[src/rtl/sound_arbiter.sv]
// Fixed-priority arbiter sharing one sound-board channel among game-event requesters.
// Optional build macro SOUND_ARB_PREEMPT_EN lets a higher-priority request cut the current track.
module sound_arbiter #(
  parameter int          NUM_REQ      = 4,
  parameter int          RST_CYCLES   = 4,
  parameter int          PLAY_CYCLES  = 25000000,
  parameter logic [5:0]  SILENT_TRACK = 6'd0
) (
  input  logic                   PCLK,
  input  logic                   PRESET,
  input  logic [NUM_REQ-1:0]     req,
  input  logic [6*NUM_REQ-1:0]   req_track,
  input  logic                   mute,
  output logic [NUM_REQ-1:0]     grant,
  output logic                   busy,
  output logic                   snd_reset,
  output logic [5:0]             selection
);

  localparam int MAX_CYC = (RST_CYCLES > PLAY_CYCLES) ? RST_CYCLES : PLAY_CYCLES;
  localparam int CNT_W   = $clog2(MAX_CYC + 1);
  localparam int IDX_W   = $clog2(NUM_REQ);
  localparam logic [CNT_W-1:0] RST_LOAD  = CNT_W'(RST_CYCLES - 1);
  localparam logic [CNT_W-1:0] PLAY_LOAD = CNT_W'(PLAY_CYCLES - 1);

  typedef enum logic [1:0] {ST_IDLE, ST_TRIGGER, ST_PLAY} state_t;

  state_t               r_state;
  logic [NUM_REQ-1:0]   r_pending;
  logic [CNT_W-1:0]     r_counter;
  logic [IDX_W-1:0]     r_cur_idx;
  logic [NUM_REQ-1:0]   r_grant;
  logic                 r_busy;
  logic                 r_snd_reset;
  logic [5:0]           r_selection;

  state_t               w_state_next;
  logic [NUM_REQ-1:0]   w_pending_next;
  logic [CNT_W-1:0]     w_counter_next;
  logic [IDX_W-1:0]     w_cur_idx_next;
  logic [NUM_REQ-1:0]   w_grant_next;
  logic                 w_busy_next;
  logic                 w_snd_reset_next;
  logic [5:0]           w_selection_next;
  logic                 w_start;

  logic [IDX_W-1:0]     w_winner;
  logic                 w_any;
  logic                 w_preempt;
  logic [NUM_REQ-1:0]   w_win_oh;
  logic [5:0]           w_tracks [NUM_REQ];

  generate
    for (genvar gi = 0; gi < NUM_REQ; gi++) begin : g_track
      assign w_tracks[gi] = req_track[6*gi +: 6];
    end
  endgenerate

  // Highest set index of the registered pending vector wins; raw req is never arbitrated.
  always_comb begin
    w_winner = '0;
    for (int i = 0; i < NUM_REQ; i++) begin
      if (r_pending[i]) w_winner = IDX_W'(i);
    end
  end

  assign w_any    = |r_pending;
  assign w_win_oh = NUM_REQ'(1) << w_winner;

`ifdef SOUND_ARB_PREEMPT_EN
  assign w_preempt = w_any && (w_winner > r_cur_idx);
`else
  assign w_preempt = 1'b0;
`endif

  always_comb begin
    w_state_next     = r_state;
    w_pending_next   = r_pending | req;
    w_counter_next   = r_counter;
    w_cur_idx_next   = r_cur_idx;
    w_grant_next     = '0;
    w_snd_reset_next = r_snd_reset;
    w_selection_next = r_selection;
    w_start          = 1'b0;

    if (mute) begin
      w_state_next     = ST_IDLE;
      w_pending_next   = '0;
      w_counter_next   = '0;
      w_snd_reset_next = 1'b0;
      w_selection_next = SILENT_TRACK;
    end else begin
      case (r_state)
        ST_IDLE: begin
          w_selection_next = SILENT_TRACK;
          w_snd_reset_next = 1'b0;
          w_start          = w_any;
        end
        ST_TRIGGER: begin
          if (w_preempt) begin
            w_start = 1'b1;
          end else if (r_counter == '0) begin
            w_state_next     = ST_PLAY;
            w_snd_reset_next = 1'b0;
            w_counter_next   = PLAY_LOAD;
          end else begin
            w_counter_next = r_counter - CNT_W'(1);
          end
        end
        ST_PLAY: begin
          if (w_preempt) begin
            w_start = 1'b1;
          end else if (r_counter == '0) begin
            w_state_next     = ST_IDLE;
            w_selection_next = SILENT_TRACK;
          end else begin
            w_counter_next = r_counter - CNT_W'(1);
          end
        end
        default: w_state_next = ST_IDLE;
      endcase

      // A req on the grant edge re-sets the bit being cleared, so the track replays later.
      if (w_start) begin
        w_state_next     = ST_TRIGGER;
        w_cur_idx_next   = w_winner;
        w_selection_next = w_tracks[w_winner];
        w_snd_reset_next = 1'b1;
        w_grant_next     = w_win_oh;
        w_counter_next   = RST_LOAD;
        w_pending_next   = (r_pending & ~w_win_oh) | req;
      end
    end

    w_busy_next = (w_state_next != ST_IDLE);
  end

  always_ff @(posedge PCLK) begin
    if (PRESET) begin
      r_state     <= ST_IDLE;
      r_pending   <= '0;
      r_counter   <= '0;
      r_cur_idx   <= '0;
      r_grant     <= '0;
      r_busy      <= 1'b0;
      r_snd_reset <= 1'b0;
      r_selection <= SILENT_TRACK;
    end else begin
      r_state     <= w_state_next;
      r_pending   <= w_pending_next;
      r_counter   <= w_counter_next;
      r_cur_idx   <= w_cur_idx_next;
      r_grant     <= w_grant_next;
      r_busy      <= w_busy_next;
      r_snd_reset <= w_snd_reset_next;
      r_selection <= w_selection_next;
    end
  end

  assign grant     = r_grant;
  assign busy      = r_busy;
  assign snd_reset = r_snd_reset;
  assign selection = r_selection;

endmodule

[config.mk]
export PLATFORM = asap7
export DESIGN_NAME = sound_arbiter
export DESIGN_NICKNAME = d
export VERILOG_FILES = /design/src/rtl/sound_arbiter.sv
export SDC_FILE = /design/constraint.sdc
export NUM_CORES = 1
export LEC_CHECK = 0
export ABC_AREA = 1
export BUFFER_PORTS_ARGS = -buffer_cell BUFx2_ASAP7_75t_R
export CAP_MARGIN = 20
export CORE_MARGIN = 2
export CORE_UTILIZATION = 30
export CORNER = BC
export DETAILED_ROUTE_END_ITERATION = 12
export GPL_ROUTABILITY_DRIVEN = 0
export GPL_TIMING_DRIVEN = 1
export PLACE_DENSITY_LB_ADDON = 0.12
export SLEW_MARGIN = 5
export SYNTH_ARGS = -nofsm -noshare
export SYNTH_HDL_FRONTEND = slang
export SYNTH_SLANG_ARGS = --single-unit
export TNS_END_PERCENT = 10
[constraint.sdc]
# times in ps, capacitances in fF
create_clock -name PCLK -period 590 [get_ports PCLK]
set_input_delay 59 -clock PCLK [delete_from_list [all_inputs] [get_ports PCLK]]
set_output_delay 59 -clock PCLK [all_outputs]
set_load 2 [all_outputs]
* Word-level counts from Yosys, hierarchy flattened
Index checks and enable logic that the tools add are counted.
Widths: inputs -> output; s select.
** Storage, ports and cells
- Logic and storage cells :: 62
- Bits of input ports :: 31
- Bits in registers :: 43
- Output and inout bits :: 12
** Cells by class
- Reductions and logical operators :: 15
- Bitwise logic cells :: 6
- Mux-type cells :: 24
- Order comparisons :: 1
- Shift-type cells :: 1
- Equal/unequal tests :: 6
- $add $sub $neg :: 1
** Operators with widths (number)
- $mux 25 :: 2
- $pmux 25 s2 :: 1
- $logic_not 25->1 :: 1
- $sub 25x1->25 const B :: 1
- $mux 6 :: 4
- $mux 2 :: 7
- $bmux 6 s2 :: 1
- $pmux 6 s2 :: 1
- $ne 3x3->1 const B :: 3
- $reduce_bool 3->1 :: 3
- $or 4x4->4 :: 2
- $reduce_and 2->1 :: 4
- $pmux 2 s3 :: 1
- $reduce_or 3->1 :: 2
- $mux 1 :: 5
- $and 4x4->4 :: 1
- $mux 4 :: 1
- $not 4->4 :: 1
- $reduce_bool 2->1 :: 2
- $reduce_or 4->1 :: 1
- $shl 1x2->4 const A :: 1
- $ge 3x3->1 const B :: 1
- $not 2->3 :: 1
- $eq 2x1->1 const B :: 1
- other kinds (6) :: 6

* Logic depth before layout (Yosys ltp)
- Word-level depth :: 8
- Mapped depth :: 10

* Least setup slack after synthesis
OpenSTA, ideal clock, no wires.
- Path type :: reg-to-reg
- Start point :: register r_counter[12]
- End point :: register r_counter[5]
- Arrival time :: 204.9 ps
- Cell stages (with the launch flop) :: 10
- Required time :: 575.0 ps
- Setup slack :: 370.1 ps
- Setup time :: 15.0 ps
- Buffers on the path :: 1
- Path through :: DFFHQNx1 -> NAND2x2 -> NOR2x2 -> NAND2x2 -> NOR2x2 -> AOI21x1 -> NOR2x2 -> BUFx4f -> AOI21x1 -> OA21x2
** Between the ends
- Longest elaborated chain between the ends :: 3
** RTL lines
- start: declaration :: line 30 : logic [CNT_W-1:0] r_counter;
- start signal: assignment :: line 151 : r_counter <= w_counter_next;
- $logic_not 25->1 (*) :: line 102, 113
- $mux 25 / $ne 2x2->1 (equally long branches)
- $pmux 25 s2 / $reduce_and 2->1 (equally long branches)
Every way passes the cells marked *; elsewhere a longest branch is shown, timed or not.
A chain may end at the register's enable or synchronous reset.

* Final worst setup path
- Start point :: register r_counter[20]
- End point :: register r_counter[12]
Same word-level chain as after synthesis.

==> results.md <==
- Ys Warns: 1
- Via count: ~2500
- Period utilisation layout: 0.470
- Worst Hold Launch: PRESET
- RSZ-0062 raised after global routing: false
- # Post-CTS Setup Buffers: 0
- Dpl cells: 426
- Most numerous cell on the critical path: NOR2x1
- First drt pass iteration count: 2
- Post-layout min period: 277 ps
- Worst Path Arrival: roughly 310 ps
- Die Span X: ~15 µm
- Cell variety after synth: 27
- Hold Path End: busy$_SDFF_PP0_
- Die H: between 15 and 20 µm
- Synthesized area: ~38 µm²
- Final Util: 0.361
- Synth top area share: 0.332
- Post-route DRC: 0
- Clock latency on the worst-skew pair: ~44 ps
- Max-slew headroom: 0.602
- CP max FO: 23
- H-Tree Depth: 2
- Initial Utilization: 0.314
- I/O Pins: 43
- Adder-Cell Fraction of Synth Area: 0
- Wire per inst: 1.67 µm
- M4 wire length: 36 µm
- Hold_ws: approximately 24 ps
- CP Capture Type: flop
- CP Depth: 9
- Max Cap Viol: 0
- Top sig layer: M5
- Most common library cell in the layout ignoring fill and taps: INVx1
- Xor and xnor area share after synthesis: 0.0387
- Wirelength, routed: ~720 µm
- CP peak stage delay: approximately 53 ps
- Top post-synthesis cells by area: DFFHQNx1, AOI21x1, NAND2x1, OA21x2, NOR2x1
- Core box area: ~120 µm²
- Clk pwr share: 0.273
- Cell family with most CP delay: simple AND/OR/NAND/NOR gates
- Vias in the first global route: about 2400
- Worst Hold Class: input port to flop
- DIE AREA: around 230 µm²
- Worst Skew: between 2 and 3 ps
- Syn-to-layout area delta: 15.0%
- Post-synth top area cell: DFFHQNx1
- Total CTS buffers: 5
- N_diodes: 0
- Register-to-Register Path Depth: 9
- Root Buffer: BUFx4
- #FFs+latches synth: 43
- Post-CTS Hold Buffers: 0
- Static Leak: approximately 26 nW
- CTS Buffer Depth: 2
- Final hold viol count: 0
- Status: finished, final reports clean
- Share of cells above drive strength 1: 0.339
- Sequential share of power: 0.426
- Port bufs: 42
- First-pass GRT wire length: roughly 1200 µm
- Power Internal: ~0.19 mW
- DRT M2 WL: between 300 and 400 µm
- Clock transition at path regs: 20 ps
- Detailed Place HPWL: approximately 570 µm
- Worst reg2reg path startpoint: r_counter[20]$_SDFFE_PP0P_
- Mean Syn Cell Area: 0.122 µm²
- Max frequency: between 3 and 4 GHz
- Syn nets: 340
- Filler cells: 600
- Non-filler cells, final: around 430
- Commonest cells after routing, fill and taps aside: INVx1, DFFHQNx1, BUFx2
- Area of the multi-input gates: roughly 22 µm²
- Initial DRC count: 23
- Comb pwr share: 0.301
- Rows: 40
- Design area: about 43 µm²
- R2R Setup Slk: 313 ps
- Worst Path Required: around 630 ps
- Switching power: between 0.09 and 0.1 mW
- Synth Instances: between 300 and 400
- Bufs and invs on worst path: 1
- Routed Antenna Nets: 0
- Sw Ratio: 0.328
- GRT Total Usage: 0.0394
- Crit-path cells: NAND2x2 -> NOR2x1 -> NAND2x1 -> NOR2x1 -> AOI21x1 -> NOR2x2 -> INVx4 -> AND2x2 -> OA21x2
- Crit-path slowest cell: DFFHQNx1
- Setup crit start kind: flop
- Sinks on Clock Net: between 40 and 50
- Nets@finish: about 380
- Final Max Tran Viols: 0
- Hold depth: 2
- Crit Path Category: flop to flop
- CTS tree: done
- Tightest Pin Transition: between 100 and 150 ps
- DP Area: ~42 µm²
- Post-cts sizing count: 0
- Global route overflow: 0
- Largest family of logic cells by synthesized area: simple AND/OR/NAND/NOR gates
- Largest net degree at the start of global routing: 24
- Flip-flop and latch area: roughly 13 µm²
- Max IR drop VDD: between 1.5 and 2 mV
- Simple-gate portion of the synthesized area: 0.288
- Setup_tns: 0 ps
- Endpoints failing setup: 0
- Compound-gate portion of the synthesized area: 0.266
- FF-to-FF End: r_counter[12]$_SDFFE_PP0P_
- Pwr/cell area: between 6000 and 7000 nW/µm²
- Sequential element share of the synthesized area: 0.332
- Via density: 5.67
- M3 WL post-DR: roughly 320 µm
cells in the mapped netlist:
cell type	number
AOI21x1	32
AND3x1	7
OR3x1	2
BUFx12f	1
NOR2x1	26
AO21x1	18
AND2x2	19
NAND2x1	35
AND4x1	1
OAI22x1	6
OAI21x1	12
OA21x2	24
OR2x2	5
BUFx4f	1
XOR2x2	7
NAND2x2	6
BUFx3	1
DFFHQNx1	43
BUFx2	1
XNOR2x2	1
INVx4	1
NOR2x2	7
XOR2x1	1
BUFx6f	1
NOR3x1	2
NAND3x1	2
INVx1	47
final cells by class:
class / count / area share
Multi-Input combinational cell: 213 / 0.515
Timing Repair Buffer: 42 / 0.0706
Tap cell: 80 / 0.0538
Clock buffer: 7 / 0.0198
Clock inverter: 1 / 0.00168
Inverter: 48 / 0.0494
Sequential cell: 43 / 0.289
stage by stage:
| step | total power [mW] | worst slack (ps) |
|---|---|---|
| global route | 0.286 | 301 |
| detailed placement | 0.206 | 313 |
| global placement | 0.206 | 315 |
| finish | 0.276 | 313 |
| floorplan | 0.195 | 370 |
| CTS | 0.279 | 315 |
cells by family (layout without fill, tap and decap cells):
| family | Yosys count | count (layout) |
|---|---|---|
| AND/OR/NAND/NOR | 112 | 112 |
| AO/OA/AOI/OAI | 92 | 92 |
| buffers and inverters | 53 | 98 |
| flip-flops | 43 | 43 |
| XOR/XNOR | 9 | 9 |
metal layers:
metal / global-route usage / vias up
M4: 0.0162 / 25
M6: 0 / 0
M7: 0 / -
M5: 0.0155 / 0
M2: 0.0884 / 1292
M3: 0.0730 / 70
M1: - / 1072
sequential cells by signal, indices dropped and copies added, names as in the netlist:
signal and cells:
r_pending 4, r_state 2, grant 4, selection 6, snd_reset 1, busy 1, r_counter 25
power by group through the flow:
stage	sequential [mW]	clock [mW]	combinational (mW)
after CTS	0.118	0.0774	0.0841
after global placement	0.122	0	0.0841
after floorplan	0.122	0	0.0735
after global routing	0.118	0.0810	0.0875
final	0.118	0.0754	0.0830
after detailed placement	0.122	0	0.0839
how the worst max path moves through the flow:
stage	slack (ps)	to	startpoint
CTS	315	r_counter[12]$_SDFFE_PP0P_	r_counter[2]$_SDFFE_PP0P_
global placement	315	r_counter[12]$_SDFFE_PP0P_	r_counter[12]$_SDFFE_PP0P_
global route	301	r_counter[12]$_SDFFE_PP0P_	r_counter[20]$_SDFFE_PP0P_
floorplan	370	r_counter[5]$_SDFFE_PP0P_	r_counter[12]$_SDFFE_PP0P_
detailed placement	313	r_counter[12]$_SDFFE_PP0P_	r_counter[12]$_SDFFE_PP0P_
finish	313	r_counter[12]$_SDFFE_PP0P_	r_counter[20]$_SDFFE_PP0P_
Note: power is estimated with default switching activity, not from simulation.
